### config.mk
export PLATFORM = ihp-sg13g2
export DESIGN_NAME = control_unit
export DESIGN_NICKNAME = d
export VERILOG_FILES = /design/src/rtl/control_unit.sv
export SDC_FILE = /design/constraint.sdc
export NUM_CORES = 1
export LEC_CHECK = 0
export BUFFER_PORTS_ARGS = -buffer_cell sg13g2_buf_2
export CORE_AREA = 22 22 85 88
export CTS_CLUSTER_SIZE = 6
export DETAILED_ROUTE_END_ITERATION = 16
export DIE_AREA = 0 0 107 110
export PLACE_DENSITY = 0.6
export SLEW_MARGIN = 40
export SYNTH_ARGS = -nofsm -noshare
export SYNTH_HDL_FRONTEND = slang
export SYNTH_SLANG_ARGS = --single-unit
### constraint.sdc
create_clock -name clk -period 1.9 [get_ports clk]
set_input_delay 0 -clock clk [delete_from_list [all_inputs] [get_ports clk]]
set_output_delay 0 -clock clk [all_outputs]
set_load 0.05 [all_outputs]
### src/rtl/control_unit.sv
// control_unit: instruction-sequencing FSM for the processor datapath.
//
// A 9-bit instruction {op, rx, ry} is latched from din[8:0] when run is high
// in T0. The FSM then steps through T1..T3 and drives the bus-source selects
// and the sink load enables one phase at a time. All outputs are Moore decodes
// of the state register and IR. Both are cleared asynchronously by resetn, so
// the outputs drop to zero without waiting for a clock edge.
//
// Ports:
//   clk     in   system clock, rising-edge state updates
//   resetn  in   asynchronous active-low reset
//   run     in   start request, sampled only in T0
//   din     in   [15:0] external data; din[8:0] is the instruction at fetch
//   din_en  out  bus source = din
//   gout    out  bus source = G
//   rout    out  [2:0] register index driven onto the bus
//   rin     out  [7:0] one-hot register load enables
//   ain     out  load operand register A
//   gin     out  load G with A +/- bus
//   addsub  out  0 = add, 1 = subtract
//   done    out  instruction completes this cycle
//   busy    out  FSM is not in T0
module control_unit (
    input  logic        clk,
    input  logic        resetn,
    input  logic        run,
    input  logic [15:0] din,
    output logic        din_en,
    output logic        gout,
    output logic [2:0]  rout,
    output logic [7:0]  rin,
    output logic        ain,
    output logic        gin,
    output logic        addsub,
    output logic        done,
    output logic        busy
);

    typedef enum logic [1:0] {
        StT0 = 2'd0,
        StT1 = 2'd1,
        StT2 = 2'd2,
        StT3 = 2'd3
    } state_e;

    localparam logic [2:0] OpMv  = 3'b000;
    localparam logic [2:0] OpMvi = 3'b001;
    localparam logic [2:0] OpAdd = 3'b010;
    localparam logic [2:0] OpSub = 3'b011;

    state_e     state_q, state_d;
    logic [8:0] ir_q, ir_d;

    logic [2:0] op, rx, ry;
    logic       is_alu;

    assign op     = ir_q[8:6];
    assign rx     = ir_q[5:3];
    assign ry     = ir_q[2:0];
    assign is_alu = (op == OpAdd) || (op == OpSub);

    // Next-state logic. IR only changes at the T0 fetch edge.
    always_comb begin
        state_d = state_q;
        ir_d    = ir_q;
        unique case (state_q)
            StT0: begin
                if (run) begin
                    ir_d    = din[8:0];
                    state_d = StT1;
                end
            end
            StT1:    state_d = is_alu ? StT2 : StT0;
            StT2:    state_d = StT3;
            StT3:    state_d = StT0;
            default: state_d = StT0;
        endcase
    end

    always_ff @(posedge clk or negedge resetn) begin
        if (!resetn) begin
            state_q <= StT0;
            ir_q    <= 9'd0;
        end else begin
            state_q <= state_d;
            ir_q    <= ir_d;
        end
    end

    // Moore output decode; anything not set for a state stays zero.
    always_comb begin
        din_en = 1'b0;
        gout   = 1'b0;
        rout   = 3'd0;
        rin    = 8'd0;
        ain    = 1'b0;
        gin    = 1'b0;
        addsub = 1'b0;
        done   = 1'b0;
        busy   = (state_q != StT0);
        unique case (state_q)
            StT0: ;
            StT1: begin
                if (op == OpMv) begin
                    rout = ry;
                    rin  = 8'd1 << rx;
                    done = 1'b1;
                end else if (op == OpMvi) begin
                    din_en = 1'b1;
                    rin    = 8'd1 << rx;
                    done   = 1'b1;
                end else if (is_alu) begin
                    rout = rx;
                    ain  = 1'b1;
                end else begin
                    // Opcodes 100-111 retire immediately with no side effects.
                    done = 1'b1;
                end
            end
            StT2: begin
                rout   = ry;
                gin    = 1'b1;
                addsub = op[0];
            end
            StT3: begin
                gout = 1'b1;
                rin  = 8'd1 << rx;
                done = 1'b1;
            end
            default: ;
        endcase
    end

endmodule

### ihp-sg13g2_excerpts/config.mk
# Some lines of ihp-sg13g2/config.mk
# A value set with ?= is a default, which the design's own settings replace.
export DONT_USE_CELLS += \
sg13g2_lgcp_1 \
sg13g2_sighold \
sg13g2_slgcp_1 \
sg13g2_dfrbp_2
export IO_PLACER_V ?= Metal2
export IO_PLACER_H ?= Metal3
export CORE_MARGIN ?= 17.5
export PLACE_DENSITY ?= 0.65
export MIN_ROUTING_LAYER    ?= Metal2
export MAX_ROUTING_LAYER    ?= Metal5
### ihp-sg13g2_excerpts/tech.lef
# Some lines of ihp-sg13g2/lef/sg13g2_tech.lef
LAYER Metal1
  TYPE ROUTING ;
  DIRECTION HORIZONTAL ;
  PITCH 0.42 ;
  WIDTH 0.16 ;
END Metal1
LAYER Metal2
  TYPE ROUTING ;
  DIRECTION VERTICAL ;
  PITCH 0.48 ;
  WIDTH 0.20 ;
END Metal2
LAYER Metal3
  TYPE ROUTING ;
  DIRECTION HORIZONTAL ;
  PITCH 0.42 ;
  WIDTH 0.20 ;
END Metal3
LAYER Metal4
  TYPE ROUTING ;
  DIRECTION VERTICAL ;
  PITCH 0.48 ;
  WIDTH 0.20 ;
END Metal4
LAYER Metal5
  TYPE ROUTING ;
  DIRECTION HORIZONTAL ;
  PITCH 0.42 ;
  WIDTH 0.20 ;
END Metal5
# Some lines of ihp-sg13g2/lef/sg13g2_stdcell.lef
SITE CoreSite
  CLASS CORE ;
  SIZE 0.48 BY 3.78 ;
END CoreSite
### ihp-sg13g2_excerpts/setRC.tcl
# Some lines of ihp-sg13g2/setRC.tcl
# kohm/um and pF/um, for estimates until the routed wires are extracted.
set_layer_rc -layer Metal2 -resistance 2.53519E-03 -capacitance 1.69121E-04
set_layer_rc -layer Metal3 -resistance 1.54329E-03 -capacitance 1.82832E-04
set_layer_rc -layer Metal4 -resistance 6.31424E-04 -capacitance 1.66454E-04
set_layer_rc -layer Metal5 -resistance 6.84051E-04 -capacitance 8.57431E-05
set_wire_rc -signal -resistance 2.07259E-03 -capacitance 1.73072E-04
set_wire_rc -clock -resistance 2.48603E-03 -capacitance 1.44812E-04
### ihp-sg13g2_excerpts/cells.lib
/* Parts of the Liberty data used for synthesis and timing (excerpt, values as in the source). It
   holds, for a selection of cell families, the type with the most total area after synthesis of run
   1. It also covers part of the worst setup path after layout of run 1. Delay tables are given for
   some arcs of that path. Further tables are examples, with their first few index points only.
   Everything else is left out. */
/* ihp-sg13g2/lib/sg13g2_stdcell_typ_1p20V_25C.lib */
library (sg13g2_stdcell_typ_1p20V_25C) {
  delay_model : table_lookup;
  capacitive_load_unit (1,pf);
  leakage_power_unit : "1pW";
  time_unit : "1ns";
  voltage_unit : "1V";
  input_threshold_pct_fall : 50;
  input_threshold_pct_rise : 50;
  nom_temperature : 25;
  nom_voltage : 1.2;
  output_threshold_pct_fall : 50;
  output_threshold_pct_rise : 50;
  slew_lower_threshold_pct_fall : 20;
  slew_lower_threshold_pct_rise : 20;
  slew_upper_threshold_pct_fall : 80;
  slew_upper_threshold_pct_rise : 80;
  operating_conditions (sg13g2_stdcell_typ_1p20V_25C) {
    process : 1;
    temperature : 25;
    voltage : 1.2;
  }
  power_lut_template (POWER_7x7ds1) {
    variable_1 : input_transition_time;
    variable_2 : total_output_net_capacitance;
  }
  lu_table_template (TIMING_DELAY_7x7ds1) {
    variable_1 : input_net_transition;
    variable_2 : total_output_net_capacitance;
  }
  power_lut_template (passive_POWER_7x1ds1) {
    variable_1 : input_transition_time;
  }
  cell (sg13g2_buf_2) {
    area : 9.072;
    pin (X) {
      direction : "output";
      function : "A";
      timing () {
        related_pin : "A";
        timing_sense : positive_unate;
        timing_type : combinational;
        cell_fall (TIMING_DELAY_7x7ds1) {
          index_1 ("0.0186, 0.0966, 0.174, 0.3294, 0.6408, 1.263, 2.5074");
          index_2 ("0.001, 0.0468, 0.078, 0.1296, 0.216, 0.36, 0.6");
          values ( \
            "0.0610477, 0.122568, 0.157706, 0.215185, 0.311077, 0.470558, 0.736255", \
            "0.0973287, 0.160149, 0.195372, 0.252816, 0.348678, 0.508213, 0.773823", \
            "0.121182, 0.185907, 0.221283, 0.278717, 0.374545, 0.533945, 0.799671", \
            "0.154834, 0.224317, 0.259635, 0.317004, 0.4127, 0.572011, 0.837483", \
            "0.200369, 0.278554, 0.314848, 0.371552, 0.466412, 0.625818, 0.890958", \
            "0.25536, 0.348347, 0.386094, 0.442896, 0.537948, 0.696205, 0.961124", \
            "0.323575, 0.436744, 0.478766, 0.539276, 0.635419, 0.794093, 1.05872" \
          );
        }
      }
    }
    pin (A) {
      direction : "input";
      capacitance : 0.00261926;
    }
  }
  cell (sg13g2_dfrbpq_1) {
    area : 48.9888;
    cell_leakage_power : 510.516;
    pin (Q) {
      direction : "output";
      function : "IQ";
    }
    pin (CLK) {
      direction : "input";
      capacitance : 0.00276968;
      internal_power () {
        rise_power (passive_POWER_7x1ds1) {
          index_1 ("0.0186, 0.0966");
          values ( \
            "0.0110468, 0.0106605" \
          );
        }
      }
    }
    pin (D) {
      direction : "input";
      capacitance : 0.00141962;
    }
    pin (RESET_B) {
      direction : "input";
      capacitance : 0.00508666;
    }
    ff (IQ,IQN) {
      clear : "RESET_B'";
      clocked_on : "CLK";
      next_state : "D";
    }
  }
  cell (sg13g2_inv_1) {
    area : 5.4432;
    cell_leakage_power : 63.0032;
    pin (Y) {
      direction : "output";
      function : "!(A)";
    }
    pin (A) {
      direction : "input";
      capacitance : 0.00286745;
    }
  }
  cell (sg13g2_mux2_1) {
    area : 18.144;
    cell_leakage_power : 246.339;
    pin (X) {
      direction : "output";
      function : "(!S*A0)+(S*A1)";
      internal_power () {
        related_pin : "S";
        rise_power (POWER_7x7ds1) {
          index_1 ("0.0186, 0.0966");
          index_2 ("0.001, 0.0234");
          values ( \
            "0.00907677, 0.00945737", \
            "0.00898543, 0.00934673" \
          );
        }
      }
    }
    pin (A0) {
      direction : "input";
      capacitance : 0.00278055;
    }
    pin (A1) {
      direction : "input";
      capacitance : 0.00288461;
    }
    pin (S) {
      direction : "input";
      capacitance : 0.00505031;
    }
  }
  cell (sg13g2_nand4_1) {
    area : 10.8864;
    cell_leakage_power : 91.5718;
    pin (Y) {
      direction : "output";
      function : "!(A*B*C*D)";
    }
    pin (A) {
      direction : "input";
      capacitance : 0.00287103;
    }
    pin (B) {
      direction : "input";
      capacitance : 0.00301034;
    }
    pin (C) {
      direction : "input";
      capacitance : 0.00302907;
    }
    pin (D) {
      direction : "input";
      capacitance : 0.00299934;
    }
  }
  cell (sg13g2_nor3_1) {
    area : 9.072;
    cell_leakage_power : 95.0841;
    pin (Y) {
      direction : "output";
      function : "!(A+B+C)";
      timing () {
        related_pin : "B";
        timing_sense : negative_unate;
        timing_type : combinational;
        cell_fall (TIMING_DELAY_7x7ds1) {
          index_1 ("0.0186, 0.0966, 0.174, 0.3294, 0.6408, 1.263, 2.5074");
          index_2 ("0.001, 0.0234, 0.039, 0.0648, 0.108, 0.18, 0.3");
          values ( \
            "0.0273602, 0.0768107, 0.110157, 0.165141, 0.257053, 0.410222, 0.665257", \
            "0.0555303, 0.123415, 0.159222, 0.215354, 0.307246, 0.460181, 0.715334", \
            "0.071386, 0.158705, 0.200644, 0.26168, 0.356224, 0.509528, 0.764505", \
            "0.0924749, 0.211859, 0.265388, 0.339547, 0.445844, 0.605727, 0.861685", \
            "0.12004, 0.28928, 0.362413, 0.460102, 0.592818, 0.779161, 1.054", \
            "0.152371, 0.3957, 0.500718, 0.635132, 0.816247, 1.05449, 1.38434", \
            "0.185397, 0.52852, 0.68235, 0.879703, 1.13179, 1.46298, 1.8961" \
          );
        }
      }
    }
    pin (A) {
      direction : "input";
      capacitance : 0.00301098;
    }
    pin (B) {
      direction : "input";
      capacitance : 0.00302226;
    }
    pin (C) {
      direction : "input";
      capacitance : 0.00289876;
    }
  }
}
---- Use of the excerpt's cells after synthesis of run 1 ----
instances and area
  cell type         count  area (um2)
  dfrbpq_1          11     538.9
  mux2_1            9      163.3
  nand4_1           6      65.3
  nor3_1            6      54.4
  inv_1             5      27.2
  buf_2             2      18.1
  other types (13)  26     254.0
  all cells         65     1121.3

---- Cell delays on the worst setup path of the routed design of run 1 ----
Extracted parasitics: loads include the wires, and delays are computed at the effective capacitance, not at the whole load.
launch
  path kind ............................... flip-flop to output port
  launch clock arrival .................... 0.1629 ns
arc by arc
  cell type  arc       edge in and out  wire delay to the input (ns)  input slew (ns)  output load (pF)  cell delay (ns)
  dfrbpq_1   CLK -> Q  rise -> rise     0.0000                        0.0606           0.0361            0.2770
  nor2_1     A -> Y    rise -> fall     0.0004                        0.1514           0.0048            0.0766
  o21ai_1    A2 -> Y   fall -> rise     0.0000                        0.0491           0.0314            0.2853
  nor3_1     B -> Y    rise -> fall     0.0003                        0.3320           0.0048            0.1133
  buf_2      A -> X    fall -> fall     0.0001                        0.0801           0.0564            0.1622
at the end point
  data arrival time ....................... 1.0792 ns
  data required time ...................... 1.9000 ns
  path slack .............................. 0.8208 ns

==> results.sh, run 1 <==
export IMPL_critical_path_max_stage_delay_ps=290
export IMPL_clk_path_buf_depth=2
export IMPL_skew_ps=2.65
export IMPL_cts_resized=0
export IMPL_cp_data_arrival_time_ps=1080
export IMPL_fin_cells=98
export IMPL_crit_chain="nor2_1 -> o21ai_1 -> nor3_1 -> buf_2"
export IMPL_cts_root_buf="buf_2"
export IMPL_die_h_um=110
export IMPL_place_congestion=0.504
export IMPL_required_ps=1900
export IMPL_drt_iter0_drc=18
export IMPL_hp_class="input pin to flip-flop"
export IMPL_post_route_period_util=0.568
export IMPL_synth_mux_area_frac=0.146
export IMPL_synth_area_leaders="dfrbpq_1 (48%), mux2_1 (15%), nand4_1 (5.8%)"
export IMPL_cts_made_buffers=3
export IMPL_grt_overflow_total=0
export IMPL_synth_top_cell_by_area="dfrbpq_1"
export IMPL_drt_total_wl_um=2560
export IMPL_slew_headroom=0.868
export IMPL_power_density_nw_per_um2=764
export IMPL_tightestPinTransition_ps=332
export IMPL_synth_most_common_cell="dfrbpq_1"
export IMPL_hold_buffers=0
export IMPL_synth_nets=84
export IMPL_drt_pass1_iter_count=4
export IMPL_diodes=0
export IMPL_cts_setup_buffers=0
export IMPL_slew_viol_final=0
export IMPL_worstSetupStartpointType="flip-flop"
export IMPL_critPathMaxFanout=8
export IMPL_slowest_stage="o21ai_1"
export IMPL_synth_cell_type_count=19
export IMPL_wl_per_cell_um=26.1
export IMPL_setup_viol=0
export IMPL_cts_tree="built"
export IMPL_drv_cap=0
export IMPL_ys_warn_count=1
export IMPL_cts_sinks=11
export IMPL_ios=37
export IMPL_layout_drive_gt1_share=0.347
export IMPL_yosys_top_cells_count="dfrbpq_1 (11), mux2_1 (9), nand4_1 (6), nor3_1 (6), inv_1 (5)"
export IMPL_synth_compound_area_frac=0.0243
export IMPL_whs_ps=18.2
export IMPL_nets=118
export IMPL_outcome="completed"
export IMPL_synth_cells=65
export IMPL_clock_latency_ps=160
export IMPL_grt_pass1_wl_um=4060
export IMPL_critical_path_top_delay_family="compound AO/OA/AOI/OAI gates"
export IMPL_hold_violations=0
export IMPL_synthXorXnorAreaFrac=0
export IMPL_drv_fanout=0
export IMPL_vias_per_cell=5.80
export IMPL_post_dp_hpwl_um=2190
export IMPL_grt_max_degree=9
export IMPL_drc_errors=0
export IMPL_tap_cells=0
export IMPL_rows=17
export IMPL_rsz0062_at_grt="no"
export IMPL_synth_simple_gate_area_frac=0.288
export IMPL_portBuffers=29
export IMPL_avgSynthCellArea_um2=17.3
export IMPL_initial_core_util=0.278
export IMPL_die_width_um=107
export IMPL_synth_comb_area_leader="simple AND/OR/NAND/NOR gates"
export IMPL_area_growth_pct=24.6
export IMPL_ir_worst_vdd_uv=5970
export IMPL_ys_seq_elements=11
export IMPL_via_count=568
export IMPL_clkTransAtPathRegs_ps=60
export IMPL_grt_usage=0.0327
export IMPL_synth_top_cell_area_share=0.481
export IMPL_antenna_violating_nets_post_route=0
export IMPL_tns_ps=0
export IMPL_synthFlopType="dfrbpq_1"
export IMPL_antenna_found_initial=0
export IMPL_end_kind="output pin"
export IMPL_critical_path_class="flip-flop to output pin"
export IMPL_clock_fmax_mhz=927
export IMPL_core_area_um2=4040
export IMPL_dp_cells=94
export IMPL_htreeDepth=1
export IMPL_synth_area_um2=1120
export IMPL_die_area_um2=11800
export IMPL_place_worst_setup_slack_ps=890
export IMPL_worst_path_buf_inv=1
export IMPL_power_leakage_nw=169
export IMPL_grt_pass1_vias=582
export IMPL_total_power_w=0.00107
export IMPL_ys_seq_area_frac=0.481
export IMPL_period_needed_ps=1080
export IMPL_setup_slack_ps=821
registers in the layout, summed over array words and instances (netlist names):
register / flops
ir_q: 9
state_q: 2
worst register-to-register path, stage by stage, from the launching register on:
cell and delay [ps]:
dfrbpq_1 250, or2_1 110, or2_1 130, buf_1 200
mux2_1 200
logic make-up (layout without fill, tap and decap cells):
| kind of cell | Yosys count | count (layout) |
|---|---|---|
| mux | 9 | 9 |
| compound gates | 3 | 3 |
| simple gates | 34 | 34 |
| flops | 11 | 11 |
| buf+inv | 8 | 41 |
stage by stage:
| stage | utilization | cell area (µm²) |
|---|---|---|
| after floorplan | - | 1120 |
| after global placement | 0.338 | 1360 |
| after detailed placement | 0.338 | 1360 |
| after CTS | 0.346 | 1400 |
| after global routing | 0.346 | 1400 |
| final | 0.346 | 1400 |
worst paths after layout:
path / startpoint / endpoint / slack (ps) / cells past startpoint
setup / recovery: ir_q[7] / rin[1] / 820 / 4
hold / removal: run / state_q[0] / 20 / 3
setup reg to reg: state_q[1] / ir_q[7] / 900 / 4
hold reg to reg: state_q[0] / state_q[0] / 320 / 1
max in group asynchronous: resetn / ir_q[4] / 1610 / 2
min in group asynchronous: resetn / ir_q[7] / 50 / 1
cells in the final DEF, fill, tap and decap left out, types with 4 or more instances in the layout:
cell type / n
dfrbpq_1: 11
nor3_1: 6
buf_2: 32
inv_1: 6
nand4_1: 6
nand2_1: 4
mux2_1: 9
where the power goes:
part	total (W)	internal (W)	switching, W
Sequential	0.000548	0.000460	0.0000880
Combinational	0.000441	0.000164	0.000277
Clock	0.0000783	0.0000330	0.0000451
Total	0.00107	0.000657	0.000410
layout make-up:
class | instances | area [µm²]
clock buffer | 3 | 27.2
sequential | 11 | 539
inverter | 5 | 27.2
multi-input combinational | 46 | 513
clock inverter | 1 | 5.44
fill | 286 | 2640
timing repair buffer | 32 | 285
metal layers:
layer / part of all wire / routed length [µm] / up-vias / track usage
Metal5: 0 / 0 / - / 0
Metal4: 0.013 / 34 / 0 / 0
Metal3: 0.43 / 1090 / 10 / 0.0487
Metal2: 0.56 / 1430 / 250 / 0.0862
Metal1: - / - / 308 / -
Power figures use the tool's default switching activity.
==> inputs of run 2 (changes only) <==
Clock period 1.9 ns to 1 ns, I/O delays scaled along.
==> results.sh, run 2 (synthesis results as in run 1) <==
export IMPL_critical_path_max_stage_delay_ps=210
export IMPL_dr_wl_metal3_um=1110
export IMPL_drv_cap=0
export IMPL_die_width_um=107
export IMPL_reg_top3="ir_q x9, state_q x2"
export IMPL_via_count=578
export IMPL_tap_cells=0
export IMPL_ios=37
export IMPL_grt_util_metal2=0.0891
export IMPL_slew_headroom=0.915
export IMPL_skew_ps=5.98
export IMPL_largest_reg_flops=9
export IMPL_dp_cells=96
export IMPL_die_h_um=110
export IMPL_drc_errors=0
export IMPL_wl_per_cell_um=25.4
export IMPL_power_leakage_nw=162
export IMPL_nets=125
export IMPL_htreeDepth=1
export IMPL_cts_tree="built"
export IMPL_top_register="ir_q"
export IMPL_drv_fanout=0
export IMPL_cts_made_buffers=3
export IMPL_rows=17
export IMPL_power_density_nw_per_um2=1390
export IMPL_drt_iter0_drc=69
export IMPL_rsz0062_at_grt="yes"
export IMPL_drt_metal2_wl_um=1560
export IMPL_setup_slack_ps=68.7
export IMPL_setup_viol=0
export IMPL_area_growth_pct=40.0
export IMPL_worstSetupStartpointType="flip-flop"
export IMPL_regArea_um2=546
export IMPL_grt_pass1_wl_um=3970
export IMPL_cp_data_arrival_time_ps=930
export IMPL_cts_sinks=11
export IMPL_clock_fmax_mhz=1070
export IMPL_cts_root_buf="buf_2"
export IMPL_outcome="completed"
export IMPL_layout_drive_gt1_share=0.438
export IMPL_drt_total_wl_um=2670
export IMPL_required_ps=1000
export IMPL_vias_per_cell=5.50
export IMPL_ir_worst_vdd_uv=6870
export IMPL_whs_ps=17.2
export IMPL_grt_max_degree=9
export IMPL_total_power_w=0.00219
export IMPL_crit_chain="buf_1 -> nor2_2 -> nand4_1 -> nand3_1 -> buf_2"
export IMPL_layout_commonest_cell="buf_2"
export IMPL_metal3_usage=0.0462
export IMPL_critical_path_class="flip-flop to output pin"
export IMPL_place_congestion=0.483
export IMPL_post_dp_hpwl_um=2140
export IMPL_slowest_stage="dfrbpq_2"
export IMPL_grt_usage=0.0326
export IMPL_fin_cells=105
export IMPL_initial_core_util=0.278
export IMPL_slew_viol_final=0
export IMPL_tightestPinTransition_ps=212
export IMPL_use_metal4=0
export IMPL_end_kind="output pin"
export IMPL_grt_busiest_layer="Metal2"
export IMPL_critPathMaxFanout=4
export IMPL_fillers=264
export IMPL_post_route_period_util=0.931
export IMPL_antenna_violating_nets_post_route=0
export IMPL_place_worst_setup_slack_ps=81.4
export IMPL_dr_wl_metal4_um=2
export IMPL_reg2reg_slack_ps=120
export IMPL_period_needed_ps=931
export IMPL_final_cell_mix="buf_2 (29), mux2_1 (9), dfrbpq_1 (7)"
export IMPL_grt_overflow_total=0
export IMPL_drt_pass1_iter_count=4
export IMPL_clk_path_buf_depth=2
export IMPL_hold_violations=0
export IMPL_final_util=0.388
export IMPL_multiInputGateArea_um2=553
export IMPL_antenna_found_initial=0
export IMPL_hp_class="input pin to flip-flop"
export IMPL_core_area_um2=4040
export IMPL_grt_pass1_vias=596
export IMPL_portBuffers=29
export IMPL_clock_latency_ps=170
export IMPL_diodes=0
export IMPL_clkTransAtPathRegs_ps=70
export IMPL_die_area_um2=11800
run 2: cell count changes in the layout (fill, tap and decap cells not counted), moves of 3 or more:
cell      before  now
nor4_2         0    3
buf_4          0    4
dfrbpq_2       0    4
buf_2         32   29
nor4_1         3    0
dfrbpq_1      11    7
run 2: per-stage QoR:
step                instance area [µm²]  TNS [ps]
floorplan                          1130      -209
global placement                   1390         0
detailed placement                 1390         0
CTS                                1450     -3.39
global route                       1570     -35.5
finish                             1570         0
run 2: routing by layer:
metal   share of wire  vias up
Metal1              -      320
Metal2           0.58      256
Metal3           0.42        2
Metal4        0.00075        0
Metal5              0        -
run 2: worst max-delay path: cells and delay by family, from the launching register on:
family        cells  cell delay (ps)
buf+inv           2              260
flops             1              210
simple gates      3              290
run 2: power breakdown:
group	internal [W]	switching (W)	total [W]
Clock	0.0000629	0.0000891	0.000152
Combinational	0.000399	0.000572	0.000971
Sequential	0.000887	0.000176	0.00106
Total	0.00135	0.000837	0.00219
run 2: final timing paths:
path,cells after the start,endpoint,start
worst min-delay path,2,ir_q[7],din[7]
worst max register to register,4,ir_q[3],state_q[1]
max in group asynchronous,2,ir_q[5],resetn
worst min register to register,1,state_q[0],state_q[0]
worst max-delay path,5,rout[1],ir_q[7]
min in group asynchronous,1,state_q[0],resetn
run 2: final cells by class:
| class | instances | share of cell area |
|---|---|---|
| clock buffer | 3 | 0.0173 |
| clock inverter | 1 | 0.00347 |
| timing repair buffer | 39 | 0.261 |
| inverter | 5 | 0.0173 |
| multi-input combinational | 46 | 0.353 |
| sequential | 11 | 0.348 |
run 2: repair_timing:
| action | in CTS | in global routing |
|---|---|---|
| hold buffers | 0 | 2 |
| setup buffers | 0 | 3 |
| pin swaps | 0 | 2 |
| endpoints found under the hold margin | 0 | 2 |
| setup endpoints to repair | 4 | 12 |
| resized for setup | 5 | 13 |
==> inputs of run 3 (changes only) <==
Settings changed: CTS_BUF_LIST from default to sg13g2_buf_8, HOLD_SLACK_MARGIN from default to 0.06.
==> results.sh, run 3 (synthesis results as in run 1) <==
export IMPL_post_route_period_util=0.905
export IMPL_power_leakage_nw=164
export IMPL_area_growth_pct=35.4
export IMPL_tns_ps=0
export IMPL_grt_overflow_total=0
export IMPL_via_count=550
export IMPL_hold_violations=0
export IMPL_drt_iter0_drc=48
export IMPL_drt_pass1_iter_count=4
export IMPL_cts_root_buf="buf_8"
export IMPL_core_area_um2=4040
export IMPL_period_needed_ps=905
export IMPL_drv_fanout=0
export IMPL_slew_headroom=0.914
export IMPL_slew_viol_final=0
export IMPL_rows=17
export IMPL_htreeDepth=1
export IMPL_skew_ps=1.27
export IMPL_clk_path_buf_depth=2
export IMPL_grt_usage=0.0316
export IMPL_drt_total_wl_um=2600
export IMPL_drc_errors=0
export IMPL_initial_core_util=0.278
export IMPL_vias_per_cell=5.50
export IMPL_design_area_um2=1520
export IMPL_critical_path_top_delay_family="simple AND/OR/NAND/NOR gates"
export IMPL_tightestPinTransition_ps=214
export IMPL_cp_data_arrival_time_ps=910
export IMPL_clock_latency_ps=120
export IMPL_cts_sinks=11
export IMPL_layout_commonest_cell="buf_2"
export IMPL_antenna_violating_nets_post_route=0
export IMPL_power_frac_comb=0.394
export IMPL_crit_chain="nor2_2 -> nand4_1 -> nand3_1 -> buf_4"
export IMPL_outcome="completed"
export IMPL_setup_viol=0
export IMPL_ios=37
export IMPL_critPathMaxFanout=8
export IMPL_die_area_um2=11800
export IMPL_diodes=0
export IMPL_grt_max_degree=9
export IMPL_reg2reg_slack_ps=100
export IMPL_ir_worst_vdd_uv=13400
export IMPL_fillers=270
export IMPL_reg_top3="ir_q x9, state_q x2"
export IMPL_seqPwrFrac=0.463
export IMPL_die_width_um=107
export IMPL_required_ps=1000
export IMPL_end_kind="output pin"
export IMPL_intPower_w=0.00145
export IMPL_worst_path_buf_inv=1
export IMPL_nets=120
export IMPL_post_dp_hpwl_um=2140
export IMPL_final_cell_mix="buf_2 (28), dfrbpq_1 (11), mux2_1 (9)"
export IMPL_largest_reg_flops=9
export IMPL_top_register="ir_q"
export IMPL_slowest_stage="dfrbpq_1"
export IMPL_clock_fmax_mhz=1100
export IMPL_worstSetupStartpointType="flip-flop"
export IMPL_hold_buffers=0
export IMPL_cts_tree="built"
export IMPL_power_density_nw_per_um2=1510
export IMPL_placed_cell_area_um2=1390
export IMPL_power_share_switching=0.365
export IMPL_grt_pass1_vias=588
export IMPL_switchingPower_w=0.000835
export IMPL_place_congestion=0.483
export IMPL_rsz0062_at_grt="no"
export IMPL_total_power_w=0.00229
export IMPL_cts_made_buffers=3
export IMPL_antenna_found_initial=0
export IMPL_critical_path_max_stage_delay_ps=230
export IMPL_hp_class="input pin to flip-flop"
export IMPL_grt_pass1_wl_um=3900
export IMPL_p_clk_frac=0.144
export IMPL_die_h_um=110
export IMPL_wl_per_cell_um=26.0
export IMPL_layout_drive_gt1_share=0.410
export IMPL_tap_cells=0
export IMPL_critical_path_class="flip-flop to output pin"
export IMPL_portBuffers=29
export IMPL_drv_cap=0
export IMPL_clkTransAtPathRegs_ps=30
run 3: layout make-up:
cell class / instances / area [µm²] / share of cell area
multi-input combinational: 46 / 550 / 0.362
timing repair buffer: 34 / 327 / 0.215
clock inverter: 1 / 5.44 / 0.00358
inverter: 5 / 27.2 / 0.0179
clock buffer: 3 / 70.8 / 0.0466
sequential: 11 / 539 / 0.355
run 3: worst paths after layout:
check                      cells past startpoint    endpoint  startpoint
setup / recovery                               4     rout[0]  state_q[1]
hold / removal                                 3  state_q[0]         run
setup reg to reg                               4     ir_q[3]  state_q[1]
hold reg to reg                                1  state_q[0]  state_q[0]
max in group asynchronous                      2     ir_q[4]      resetn
min in group asynchronous                      1  state_q[0]      resetn
run 3: what timing repair did:
action | 4_1_cts | 5_1_grt
setup buffers | 0 | 0
endpoints found under the setup margin | 0 | 7
gates resized for setup | 0 | 9
run 3: through the flow:
stage          setup WS [ps]  std cells  utilization  hold WS [ps]
2_1_floorplan           -104         65            -          97.0
3_3_place_gp            97.1         96        0.344           192
3_5_place_dp            81.4         96        0.344           189
4_1_cts                 29.1        100        0.363          62.7
5_1_grt                 5.99        100        0.376          61.0
6_report                94.6        100        0.376          65.3
run 3: power groups by stage:
stage | logic (W) | registers (W) | clock network (W)
6_report | 0.000900 | 0.00106 | 0.000329
5_1_grt | 0.000960 | 0.00109 | 0.000355
4_1_cts | 0.000876 | 0.00105 | 0.000337
3_5_place_dp | 0.000874 | 0.00105 | 0
3_3_place_gp | 0.000861 | 0.00105 | 0
2_1_floorplan | 0.000685 | 0.00100 | 0
run 3: tightest hold or removal path, delay by kind of cell:
family | cells | cell delay, ps
AO/OA/AOI/OAI | 1 | 60
buffers and inverters | 2 | 100
run 3: layer usage:
metal	global-route usage	vias to the layer above	part of all wire	routed length [µm]
Metal1	-	310	-	-
Metal2	0.0854	234	0.58	1500
Metal3	0.0455	6	0.41	1080
Metal4	0	0	0.0085	22
Metal5	0	-	0	0
